$ cat src/rtl/miriscv_data_arbiter.sv
// Two-master arbiter onto one single-ported RAM data port, one outstanding transaction at a time.
// Grant is combinational in the request cycle; response is forwarded the cycle rvalid arrives, or as an error after TIMEOUT_CYCLES.
module miriscv_data_arbiter #(
    parameter int FIXED_PRIO     = 0,
    parameter int TIMEOUT_CYCLES = 16
) (
    input  logic        clk_i,
    input  logic        rst_n_i,
    input  logic        m0_req_i,
    input  logic        m0_we_i,
    input  logic [3:0]  m0_be_i,
    input  logic [31:0] m0_addr_i,
    input  logic [31:0] m0_wdata_i,
    output logic        m0_gnt_o,
    output logic        m0_rvalid_o,
    output logic [31:0] m0_rdata_o,
    output logic        m0_err_o,
    input  logic        m1_req_i,
    input  logic        m1_we_i,
    input  logic [3:0]  m1_be_i,
    input  logic [31:0] m1_addr_i,
    input  logic [31:0] m1_wdata_i,
    output logic        m1_gnt_o,
    output logic        m1_rvalid_o,
    output logic [31:0] m1_rdata_o,
    output logic        m1_err_o,
    output logic        s_req_o,
    output logic        s_we_o,
    output logic [3:0]  s_be_o,
    output logic [31:0] s_addr_o,
    output logic [31:0] s_wdata_o,
    input  logic        s_gnt_i,
    input  logic        s_rvalid_i,
    input  logic [31:0] s_rdata_i
);
    localparam int TW = $clog2(TIMEOUT_CYCLES + 1);
    localparam logic [TW-1:0] TMO_LAST = TW'(TIMEOUT_CYCLES - 1);

    typedef enum logic [1:0] {ST_IDLE, ST_HOLD, ST_WAIT} state_t;

    state_t        r_state;
    state_t        w_state_nxt;
    logic          r_sel;
    logic          r_owner;
    logic          r_last_grant;
    logic [TW-1:0] r_tmo_cnt;

    logic w_winner;
    logic w_cur_sel;
    logic w_cur_req;
    logic w_gnt;
    logic w_rsp_ok;
    logic w_rsp_tmo;
    logic w_rsp;

    always_comb begin
        w_winner = m1_req_i;
        if (m0_req_i && m1_req_i) begin
            w_winner = (FIXED_PRIO != 0) ? 1'b0 : ~r_last_grant;
        end
    end

    // HOLD keeps the earlier choice so a late request from the other master cannot steal the slot.
    always_comb begin
        w_cur_sel = (r_state == ST_HOLD) ? r_sel : w_winner;
        case (r_state)
            ST_IDLE: w_cur_req = m0_req_i | m1_req_i;
            ST_HOLD: w_cur_req = r_sel ? m1_req_i : m0_req_i;
            default: w_cur_req = 1'b0;
        endcase
    end

    assign w_gnt     = w_cur_req & s_gnt_i;
    assign w_rsp_ok  = (r_state == ST_WAIT) & s_rvalid_i;
    assign w_rsp_tmo = (r_state == ST_WAIT) & ~s_rvalid_i & (r_tmo_cnt == TMO_LAST);
    assign w_rsp     = w_rsp_ok | w_rsp_tmo;

    always_ff @(posedge clk_i) begin
        if (rst_n_i) begin
            r_state <= ST_IDLE;
        end else begin
            r_state <= w_state_nxt;
        end
    end

    always_comb begin
        w_state_nxt = r_state;
        case (r_state)
            ST_IDLE: if (w_cur_req) w_state_nxt = s_gnt_i ? ST_WAIT : ST_HOLD;
            ST_HOLD: begin
                if (!w_cur_req)  w_state_nxt = ST_IDLE;
                else if (s_gnt_i) w_state_nxt = ST_WAIT;
            end
            ST_WAIT: if (w_rsp) w_state_nxt = ST_IDLE;
            default: w_state_nxt = ST_IDLE;
        endcase
    end

    always_ff @(posedge clk_i) begin
        if (rst_n_i) begin
            r_sel        <= 1'b0;
            r_owner      <= 1'b0;
            r_last_grant <= 1'b1;
            r_tmo_cnt    <= '0;
        end else begin
            if (w_gnt) begin
                r_owner      <= w_cur_sel;
                r_last_grant <= w_cur_sel;
                r_tmo_cnt    <= '0;
            end
            if (r_state == ST_IDLE && w_cur_req && !s_gnt_i) begin
                r_sel <= w_winner;
            end
            if (r_state == ST_WAIT && !w_rsp) begin
                r_tmo_cnt <= r_tmo_cnt + TW'(1);
            end
        end
    end

    always_comb begin
        s_req_o     = w_cur_req;
        s_we_o      = w_cur_req & (w_cur_sel ? m1_we_i : m0_we_i);
        s_be_o      = {4{w_cur_req}} & (w_cur_sel ? m1_be_i : m0_be_i);
        s_addr_o    = {32{w_cur_req}} & (w_cur_sel ? m1_addr_i : m0_addr_i);
        s_wdata_o   = {32{w_cur_req}} & (w_cur_sel ? m1_wdata_i : m0_wdata_i);
        m0_gnt_o    = w_gnt & ~w_cur_sel;
        m1_gnt_o    = w_gnt & w_cur_sel;
        m0_rvalid_o = w_rsp & ~r_owner;
        m1_rvalid_o = w_rsp & r_owner;
        m0_err_o    = w_rsp_tmo & ~r_owner;
        m1_err_o    = w_rsp_tmo & r_owner;
        m0_rdata_o  = (w_rsp_ok & ~r_owner) ? s_rdata_i : 32'h0;
        m1_rdata_o  = (w_rsp_ok & r_owner) ? s_rdata_i : 32'h0;
        if (rst_n_i) begin
            s_req_o     = 1'b0;
            s_we_o      = 1'b0;
            s_be_o      = 4'h0;
            s_addr_o    = 32'h0;
            s_wdata_o   = 32'h0;
            m0_gnt_o    = 1'b0;
            m1_gnt_o    = 1'b0;
            m0_rvalid_o = 1'b0;
            m1_rvalid_o = 1'b0;
            m0_err_o    = 1'b0;
            m1_err_o    = 1'b0;
            m0_rdata_o  = 32'h0;
            m1_rdata_o  = 32'h0;
        end
    end
endmodule

$ cat config.mk
export PLATFORM = ihp-sg13g2
export DESIGN_NAME = miriscv_data_arbiter
export DESIGN_NICKNAME = d
export VERILOG_FILES = /design/src/rtl/miriscv_data_arbiter.sv
export SDC_FILE = /design/constraint.sdc
export NUM_CORES = 1
export LEC_CHECK = 0
export ABC_AREA = 1
export BUFFER_PORTS_ARGS = -buffer_cell sg13g2_buf_2
export CORE_ASPECT_RATIO = 0.5
export CORE_UTILIZATION = 39
export DETAILED_ROUTE_END_ITERATION = 8
export GPL_ROUTABILITY_DRIVEN = 0
export GPL_TIMING_DRIVEN = 0
export PLACE_DENSITY = 0.95
export SYNTH_ARGS = -nofsm -noshare
export SYNTH_HDL_FRONTEND = slang
export SYNTH_SLANG_ARGS = --single-unit
export TNS_END_PERCENT = 10
$ cat constraint.sdc
create_clock -name clk_i -period 1.9 [get_ports clk_i]
set_clock_uncertainty 0.1 [all_clocks]
set_input_delay 0.285 -clock clk_i [delete_from_list [all_inputs] [get_ports clk_i]]
set_output_delay 0.285 -clock clk_i [all_outputs]
set_load 0.02 [all_outputs]
# Word level (Yosys, flattened, before mapping)
# Cells that the tools add are included.
# op_classes
multipliers	0
n_shift	0
reduce_logical	9
n_div	0
n_mux	31
bitwise_logic	22
addsub	1
n_lt_le_gt_ge	0
eq_ne	6
# op_table
op	count
$mux W32	8
$and A32 B32 Y32	2
$and A1 B1 Y1	13
$mux W1	12
$mux W2	5
$mux W5	2
$mux W4	2
$pmux W2 S3	1
$add A5 B1 Y5 const B	1
$eq A5 B4 Y1 const B	1
$and A4 B4 Y4	1
$logic_and A1 B1 Y1	4
$ne A2 B2 Y1 const B	2
$not A1 Y1	4
$ne A3 B3 Y1 const B	1
$reduce_and A3 Y1	1
$eq A2 B1 Y1 const B	1
$eq A2 B2 Y1 const B	1
$logic_not A1 Y1	2
$logic_not A2 Y1	1
$or A1 B1 Y1	2
$pmux W1 S2	1
$reduce_bool A2 Y1	1
# totals
mem_count	0
rom_bits	0
word_cells	74
ff_bits	10
output_inout_bits	140
latch_bits	0
inputBits	176
ramBits	0

# Longest topological paths before layout
# Gate-level depths: netlist of run 1.
# logic_depth
word_depth	7
mapped_depth	10
depth_no_buf	10

# Worst setup path before layout of run 1
# OpenSTA, ideal clock, no wires.
# synth_path
path_kind	input-to-output
from	input s_rvalid_i
to	output m1_rdata_o[10]
stages	5
n_path_buf	2
arrival_time_ps	968
setup_slack_ps	547
required_time_ps	1515
path_cell_list	nand3_1 -> nand2b_1 -> buf_1 -> buf_1 -> nor3_1
# synth_between
elab_chain_cells	4
# synth_rtl
item	line_no	text
start, declared	33	input logic s_rvalid_i,
$and A1 B1 Y1	74	assign w_rsp_ok = (r_state == ST_WAIT) & s_rvalid_i;
$and A1 B1 Y1	133	m1_rdata_o = (w_rsp_ok & r_owner) ? s_rdata_i : 32'h0;
$mux W32	133	
$mux W32	134	if (rst_n_i) begin
end, declared	25	output logic [31:0] m1_rdata_o,
# Every way passes these cells.

# Worst setup path in the final report of run 1
# layout_path
from	register r_state[0]
to	output s_wdata_o[10]
# layout_between
elab_chain_cells	5
word_cells_on_any_way	7
classes_between	eq/ne (1); mux (4); bitwise (1); reduce/logical (1)
# layout_rtl
item	line_no	text
start, declared	41	state_t r_state;
start signal, assigned	82	r_state <= w_state_nxt;
$eq A2 B1 Y1	65, 66	
$mux W1	65	w_cur_sel = (r_state == ST_HOLD) ? r_sel : w_winner;
$mux W32	125	s_wdata_o = {32{w_cur_req}} & (w_cur_sel ? m1_wdata_i : m0_wdata_i);
$and A32 B32 Y32 (*)	125	
$mux W32 (*)	134	
end, declared	31	output logic [31:0] s_wdata_o,
# Every way passes the cells marked *; elsewhere a longest branch is shown, timed or not.

==> impl_metrics.ini, run 1 <==
[setup_path]
cp-start-kind = register
reg2reg_depth = 6
cpMostUsedCell = buf_2
reg2reg_to = r_tmo_cnt[2]$_SDFFE_PP0P_
cp.arrival_ps = 1410
cp_num_buf_inv = 6
setup.worst_path.end_class = output pin
cp_slowest_stage_delay_ps = 200
crit_fanout = 8
critPathRequiredTime_ps = 1510
worst_path_max_delay_cell = dfrbpq_1
cpLargestDelayFamily = buffers and inverters
ff2ff_setup_slack_ps = 670
crit_type = reg2out
reg2reg_from = r_tmo_cnt[1]$_SDFFE_PP0P_
crit_chain = inv_2, nor2_2, or2_1, nand2_2, buf_2, buf_2, buf_1, buf_1, a21oi_1, buf_2

[clock_tree]
cts.htree.levels = 1
clk_latency_ps = 120
cts_tree = done
cts.sinks = 10
cts_made_buffers = 3
clk_path_buf_depth = 2
ctsHoldBuffers = 0
post-cts-setup-buffers = 0
cts-resized-gates = 0
root_buffer = buf_8
clk_pin_slew_worst_paths_ps = 20

[sta]
rsz0062_at_grt = false
worst_pin_slew_ps = 242
min_period_ps = 1790
setup_ws_ps = 107
finalSetupViolations = 0
fmax_mhz = 558
finalHoldViolCount = 0
finalCritPeriodShare = 0.944
drv_fanout = 0
slew_headroom = 0.904
drv_slew = 0
tns_ps = 0

[power_and_ir_drop]
internal-power_mw = 1.03
power_density_nw_per_um2 = 282
irDropWorstVdd_mv = 4.77
p_sw_mw = 1.02
swShare = 0.495
pwr-share-clk = 0.082
pwr-share-seq = 0.163
pwr-share-comb = 0.755
leakagePower_nw = 203

[layout]
diodes = 0
layout-drive-gt1-share = 0.449
nNetsFinal = 973
fin_util = 0.750
area_growth_pct = 82.0

[synth]
synth.most_common_cell = inv_1
yosysSeqAreaShare = 0.123
synthesis.area_um2 = 4000
ys_types = 24
yosysTopAreaCell = a21oi_1
synth_top_area_share = 0.172
synth_seq_cells = 10
synth_common_cells = 108 x inv_1, 76 x a21oi_1, 73 x o21ai_1, 65 x nor3_1, 24 x buf_1
ys.flop_type = dfrbpq_1
syn_area_per_cell_um2 = 9.25
syn_inst = 432
ys_warn_count = 1
synth_area_leaders = a21oi_1 17%, o21ai_1 17%, nor3_1 15%, inv_1 15%, dfrbpq_1 12%

[routing]
vias = 4105
metal2Wirelength_um = 11100
wirelength_um = 19700
wl_metal3_um = 7330
ant_nets = 0
drtPass1Iterations = 4
drt_iter0_markers = 229
wl_metal4_um = 1270
avgRoutedWirePerCell_um = 24.8
routed_via_density = 5.16
drc = 0

[floorplanning]
start_util = 0.412
die_h_um = 107
rows = 18
dieArea_um2 = 19000
fp.coreArea_um2 = 9700
taps = 0
io_pins = 316
die_x_um = 178

[global_route]
track_usage = 0.129
grt_max_degree = 9
grt_pass1_vias = 3763
antenna_found_initial = 0
grt_overflow = 0
grt_pass1_wl_um = 27700

[place]
io_buffers = 315
place_worst_setup_slack_ps = 34.2
dpl.hpwl_um = 17700

[run_status]
outcome = completed

[hold_path]
hold_path_class = reg2reg
min_to = r_tmo_cnt[3]$_SDFFE_PP0P_
min_path_cells = 2
worstHoldStart = r_tmo_cnt[3]$_SDFFE_PP0P_

[run]
maxCapViolCount = 0
==> worst register-to-register path: stages (launching register included) <==
cell and delay (ps):
dfrbpq_1 230, nand4_1 220, o21ai_1 270, nand2_2 110
inv_4 70, nand2_2 50, a21oi_2 60
==> per-layer routing <==
| layer | global-route usage | up-vias | share of wire |
|---|---|---|---|
| Metal5 | 0 | - | 0.00025 |
| Metal4 | 0.00548 | 2 | 0.065 |
| Metal3 | 0.168 | 177 | 0.37 |
| Metal2 | 0.368 | 1819 | 0.56 |
| Metal1 | - | 2107 | - |
==> layout make-up <==
| class | count | area [um2] |
|---|---|---|
| fill | 540 | 2430 |
| sequential | 10 | 490 |
| buffer | 39 | 426 |
| multi-input combinational | 272 | 2480 |
| tie | 10 | 72.6 |
| clock buffer | 3 | 70.8 |
| inverter | 110 | 606 |
| timing repair buffer | 351 | 3130 |
==> flip-flops by register name (all words and copies together), names as in the netlist <==
register / count
r_owner: 1
r_sel: 1
r_tmo_cnt: 5
r_last_grant: 1
r_state: 2
==> through the flow <==
stage | cell area [um2] | power [mW] | instances | hold slack (ps)
after floorplan | 4060 | 1.20 | 441 | 188
after global placement | 6920 | 1.74 | 756 | 201
after detailed placement | 7180 | 1.85 | 792 | 202
after CTS | 7250 | 2.02 | 795 | 210
after global routing | 7270 | 2.18 | 795 | 234
final | 7270 | 2.05 | 795 | 208
==> power groups by stage <==
stage               combinational (mW)  clock (mW)  sequential (mW)
detailed placement                1.51           0            0.336
floorplan                        0.867           0            0.333
CTS                               1.52       0.170            0.333
finish                            1.55       0.169            0.334
global placement                  1.40           0            0.335
global route                      1.67       0.178            0.336
==> worst max-delay path by stage <==
stage,start,end,slack [ps],depth (start not counted)
final,r_state[0]$_SDFFE_PP0P_,s_wdata_o[10],110,10
after floorplan,s_rvalid_i,m1_rdata_o[10],550,5
after global placement,m1_req_i,s_wdata_o[10],260,9
after global routing,r_state[0]$_SDFFE_PP0P_,s_wdata_o[20],4,10
after CTS,m0_req_i,s_addr_o[19],30,11
after detailed placement,m0_req_i,s_addr_o[19],30,11
==> kinds of logic after synthesis <==
kind of cell | count (synthesis) | synth area share
flip-flops | 10 | 0.123
AO/OA/AOI/OAI | 154 | 0.356
buffers and inverters | 149 | 0.256
other | 1 | 0.00182
AND/OR/NAND/NOR | 118 | 0.263
==> placed cells by master, fill, tap and decap left out, drive strengths merged <==
| cell type | synthesis | routed |
|---|---|---|
| buf | 39 | 393 |
| inv | 110 | 110 |
| a21oi | 81 | 81 |
| o21ai | 73 | 73 |
| nor3 | 66 | 66 |
| nand2 | 27 | 27 |
| dfrbpq | 10 | 10 |
| tiehi | 1 | 10 |
| nand2b | 9 | 9 |
| nor2 | 7 | 7 |
| nand3 | 6 | 6 |
| or2 | 1 | 1 |
| nand4 | 1 | 1 |
| nor2b | 1 | 1 |
(Power assumes the default switching activity.)
==> run 2: changes to the inputs <==
Settings changed: BUFFER_PORTS_ARGS -buffer_cell sg13g2_buf_2 to default, CORE_ASPECT_RATIO 0.5 to default, CORE_UTILIZATION 39 to 56, DONT_BUFFER_PORTS from default to 1, PLACE_DENSITY 0.95 to 0.83.
==> run 2 against run 1 <==
Net effect:
- global-route usage grew 1.1 points
- utilization shrank 5.0 points
- first-iteration DRC count up 31%
- cell count shrank 40%
- hold slack got worse by 14 ps
- via count decreased by 20%
- clock-buffer cell count did not move
- sequential share of layout area increased by 3.8 points
- critical path type unchanged
==> impl_metrics.ini, run 2 (synthesized netlist as in run 1, its figures left out) <==
[layout]
seq_area_um2 = 490
top_regs = r_tmo_cnt: 5 flops, r_state: 2 flops
largest_register_ffs = 5
fillers = 359
most-common-layout-cells = 108 x inv_1, 73 x o21ai_1, 64 x nor3_1, 55 x a21oi_2, 50 x buf_1
nNetsFinal = 658
largest_register = r_tmo_cnt
area_growth_pct = 16.7
diodes = 0
layout-drive-gt1-share = 0.200
multi_input_area_um2 = 2760
final_common_cell = inv_1
final_cells = 480

[setup_path]
crit_start = r_state[0]$_SDFFE_PP0P_
endpoint = s_addr_o[21]
setup.worst_path.end_class = output pin
worstSetupPathDepth = 9
cp_num_buf_inv = 4
worst_path_max_delay_cell = dfrbpq_1
cp-start-kind = register
cpLargestDelayFamily = buffers and inverters
ff2ff_setup_slack_ps = 670
cp_slowest_stage_delay_ps = 220
crit_chain = inv_2, nor2_2, nand2_1, a21oi_1, buf_4, buf_8, buf_1, o21ai_1, a21oi_1
reg2reg_depth = 6
cpMostUsedCell = a21oi_1
cp.arrival_ps = 1460
crit_fanout = 8
reg2reg_to = r_tmo_cnt[0]$_SDFFE_PP0P_
critPathRequiredTime_ps = 1510
crit_type = reg2out
reg2reg_from = r_tmo_cnt[0]$_SDFFE_PP0P_

[routing]
wl_metal3_um = 7510
vias = 3269
metal2Wirelength_um = 8110
avgRoutedWirePerCell_um = 35.8
wirelength_um = 17200
routed_via_density = 6.81
drt_iter0_markers = 300
drc = 0
drtPass1Iterations = 4
ant_nets = 0
wl_metal4_um = 1570

[sta]
fmax_mhz = 541
finalHoldViolCount = 0
finalSetupViolations = 0
worst_pin_slew_ps = 407
min_period_ps = 1850
rsz0062_at_grt = true
tns_ps = 0
drv_slew = 0
slew_headroom = 0.838
finalCritPeriodShare = 0.973
drv_fanout = 0

[clock_tree]
post-cts-setup-buffers = 0
cts_tree = done
clk_pin_slew_worst_paths_ps = 40
clk_path_buf_depth = 2
clk_latency_ps = 170
ctsHoldBuffers = 0
root_buffer = buf_4
cts.sinks = 10
cts.htree.levels = 1
cts_made_buffers = 3

[place]
place_inst = 476
io_buffers = 0
dpl.hpwl_um = 14600

[hold_path]
worstHoldStart = rst_n_i
hold_path_class = in2reg

[floorplanning]
start_util = 0.599
fp.coreArea_um2 = 6670
dieArea_um2 = 14300
die_x_um = 119
die_h_um = 119
taps = 0
io_pins = 316
rows = 21

[power_and_ir_drop]
power_density_nw_per_um2 = 373
irDropWorstVdd_mv = 3.68
power_mw = 1.74
leakagePower_nw = 149

[global_route]
grt_max_degree = 11
grt_pass1_wl_um = 21800
track_usage = 0.140
antenna_found_initial = 0
grt_pass1_vias = 2746
grt_overflow = 0

[run]
maxCapViolCount = 0

[run_status]
outcome = completed
==> run 2: cell types whose count changed in the layout (fill, tap and decap cells not counted), sizes merged <==
cell | previous run | this run
buf | 393 | 78
==> run 2: timing repair <==
action | CTS | global route
hold endpoints to repair | 0 | 0
setup endpoints to repair | 5 | 63
gates resized for setup | 5 | 56
cloned | 0 | 0
==> run 2: worst min-delay path by stage <==
| stage | endpoint | slack [ps] | cells past startpoint |
|---|---|---|---|
| after floorplan | r_tmo_cnt[3]$_SDFFE_PP0P_ | 190 | 2 |
| after global placement | r_tmo_cnt[3]$_SDFFE_PP0P_ | 200 | 2 |
| after detailed placement | r_tmo_cnt[3]$_SDFFE_PP0P_ | 200 | 2 |
| after CTS | r_state[0]$_SDFFE_PP0P_ | 190 | 3 |
| after global routing | r_sel$_SDFFE_PP0P_ | 200 | 2 |
| final | r_state[0]$_SDFFE_PP0P_ | 190 | 3 |
==> run 2: worst reg2reg max path: cells and delay by family, from the launching register on <==
kind | cells | stage delay, ps
and+or+nand+nor | 3 | 370
buffers and inverters | 1 | 70
AOI/OAI and AO/OA | 2 | 330
DFF | 1 | 250
==> run 2: routing by layer <==
| layer | part of all wire | GRT usage | vias up |
|---|---|---|---|
| Metal5 | 0.00087 | 0 | - |
| Metal4 | 0.091 | 0.00732 | 5 |
| Metal3 | 0.44 | 0.214 | 254 |
| Metal2 | 0.47 | 0.355 | 1531 |
| Metal1 | - | - | 1479 |
==> run 2: through the flow <==
step / hold WS (ps) / cell area [um2] / utilization / setup WS, ps
2_1_floorplan: 188 / 4060 / - / 547
3_5_place_dp: 204 / 4320 / 0.647 / 135
6_report: 194 / 4660 / 0.700 / 51.3
3_3_place_gp: 200 / 4060 / 0.609 / 346
4_1_cts: 187 / 4390 / 0.658 / 0.507
5_1_grt: 203 / 4660 / 0.700 / -100
==> run 2: layout make-up <==
class	count	area share
plain buffers	39	0.0895
clock buffers	3	0.00933
inverters	110	0.130
multi-input cells	272	0.591
flip-flops and latches	10	0.105
tie cells	10	0.0156
repair buffers	36	0.0599
==> run 2: power by group <==
part	switching (mW)	internal, mW
sequential	0.0164	0.318
clock	0.0472	0.0580
combinational	0.937	0.362
==> run 3: changes to the inputs <==
Settings changed: REMOVE_ABC_BUFFERS from default to 1.
==> run 3 against run 2 <==
Net effect:
- non-clock buffer count shrank 12
- die area unchanged
- via count rose by 1.3%
- first-iteration DRC count grew 11%
- maximum frequency increased by 0.28%
- final area decreased by 2.1%
- worst setup slack improved by 5.2 ps
- utilization decreased by 1.4 points
- clock power decreased by 5%
- register-to-register slack got worse by 570 ps
- sequential power is essentially flat
==> impl_metrics.ini, run 3 (synthesized netlist as in run 1, its figures left out) <==
[hold_path]
min_path_cells = 1
hold_path_class = in2reg

[routing]
wl_metal4_um = 1780
drt_iter0_markers = 332
drtPass1Iterations = 4
ant_nets = 0
wirelength_um = 17700
wl_metal3_um = 8580
metal2Wirelength_um = 7310
vias = 3313
drc = 0
routed_via_density = 7.08
avgRoutedWirePerCell_um = 37.9

[run_status]
outcome = completed

[clock_tree]
ctsHoldBuffers = 0
cts.sinks = 10
cts_tree = done
cts_made_buffers = 3
clk_pin_slew_worst_paths_ps = 40
clk_path_buf_depth = 2
cts.htree.levels = 1
clk_latency_ps = 160
root_buffer = buf_4

[setup_path]
cp_slowest_stage_delay_ps = 220
reg2reg_depth = 22
cp.arrival_ps = 1460
crit_fanout = 8
cp_num_buf_inv = 3
crit_type = reg2out
cp-start-kind = register
setup.worst_path.end_class = output pin
critPathRequiredTime_ps = 1510
cpLargestDelayFamily = compound AO/OA/AOI/OAI gates
crit_chain = nor2_2, o21ai_1, a21oi_2, buf_4, buf_1, buf_2, o21ai_1, a21oi_2
worstSetupPathDepth = 8
worst_path_max_delay_cell = dfrbpq_1

[layout]
area_growth_pct = 14.3
diodes = 0
fillers = 314
final_common_cell = inv_1
nNetsFinal = 646
top_regs = r_tmo_cnt: 5 flops, r_state: 2 flops
largest_register_ffs = 5
largest_register = r_tmo_cnt
most-common-layout-cells = 108 x inv_1, 73 x o21ai_1, 57 x nor3_1, 50 x a21oi_2, 37 x buf_1
seq_area_um2 = 492
layout-drive-gt1-share = 0.216
fin_util = 0.685
multi_input_area_um2 = 2780

[global_route]
antenna_found_initial = 0
track_usage = 0.139
grt_overflow = 0
grt_pass1_vias = 2622
grt_max_degree = 77
grt_pass1_wl_um = 21600

[sta]
setup_ws_ps = 56.4
worst_pin_slew_ps = 384
finalSetupViolations = 0
drv_slew = 0
finalHoldViolCount = 0
fmax_mhz = 542
finalCritPeriodShare = 0.970
drv_fanout = 0
min_period_ps = 1840
slew_headroom = 0.847
rsz0062_at_grt = true

[floorplanning]
rows = 21
io_pins = 316
taps = 0
start_util = 0.599
die_x_um = 119
die_h_um = 119
fp.coreArea_um2 = 6670
dieArea_um2 = 14300

[power_and_ir_drop]
irDropWorstVdd_mv = 3.26
leakagePower_nw = 163
power_density_nw_per_um2 = 380

[run]
maxCapViolCount = 0

[place]
place_worst_setup_slack_ps = -32.2
io_buffers = 0
dpl.hpwl_um = 14000
[run 3: cell types whose count changed in the layout (fill, tap and decap cells not counted), moves of 5 or more]
| cell | previous run | this run |
|---|---|---|
| a21oi_1 | 26 | 31 |
| a21oi_2 | 55 | 50 |
| buf_1 | 50 | 37 |
| buf_4 | 4 | 10 |
| buf_8 | 7 | 2 |
| nor3_1 | 64 | 57 |
| nor3_2 | 2 | 9 |
[run 3: repair_timing]
item,in CTS,in global routing
resized for setup,28,64
setup endpoints to repair,38,70
setup buffers,0,16
pin swaps,0,5
[run 3: final cells by class]
| type | instances | share of cell area |
|---|---|---|
| clock buffers | 3 | 0.00953 |
| multi-input cells | 272 | 0.609 |
| flip-flops and latches | 10 | 0.108 |
| tie cells | 10 | 0.0159 |
| inverters | 110 | 0.133 |
| repair buffers | 63 | 0.125 |
[run 3: per-layer routing]
metal	GRT usage	share of wire	up-vias
Metal5	0	0.0030	-
Metal4	0.0146	0.10	6
Metal3	0.232	0.48	261
Metal2	0.320	0.41	1595
Metal1	-	-	1451
[run 3: metrics by stage]
stage	instance area [um2]	hold WS (ps)	std cells	TNS [ps]	power, mW
6_report	4570	76.3	468	0	1.73
5_1_grt	4570	70.8	468	-134	1.83
4_1_cts	4160	80.7	452	-39.8	1.49
3_5_place_dp	3990	195	449	-110	1.33
3_3_place_gp	3650	192	402	-90380	1.30
2_1_floorplan	3650	182	402	-56290	1.13
[run 3: worst register-to-register path, stage by stage, from the launching register on]
cell and delay (ps):
dfrbpq_2 210, inv_2 50, nor2_2 90, buf_1 90, buf_1 60, buf_1 70
buf_1 60, buf_1 60, buf_1 60, buf_1 60, buf_1 70, buf_1 80
buf_1 70, buf_1 60, buf_1 60, buf_1 70, buf_1 60, nand2_1 40
nand2_1 40, nand2_1 60, nand2_1 40, nand2_1 50, nor2b_1 70
[run 3: report_power, final]
| group | switching, mW | internal, mW |
|---|---|---|
| clock | 0.0421 | 0.0578 |
| sequential | 0.0174 | 0.320 |
| combinational | 0.927 | 0.369 |
[run 3: path summary, 6_finish.rpt]
check                       startpoint                         to  slack, ps
min reg2reg  r_tmo_cnt[3]$_SDFFE_PP0P_  r_tmo_cnt[3]$_SDFFE_PP0P_        210
max            r_state[1]$_SDFFE_PP0P_               s_addr_o[17]         60
max reg2reg    r_state[0]$_SDFFE_PP0P_    r_state[0]$_SDFFE_PP0P_        100
min                            rst_n_i       r_owner$_SDFFE_PP0P_         80
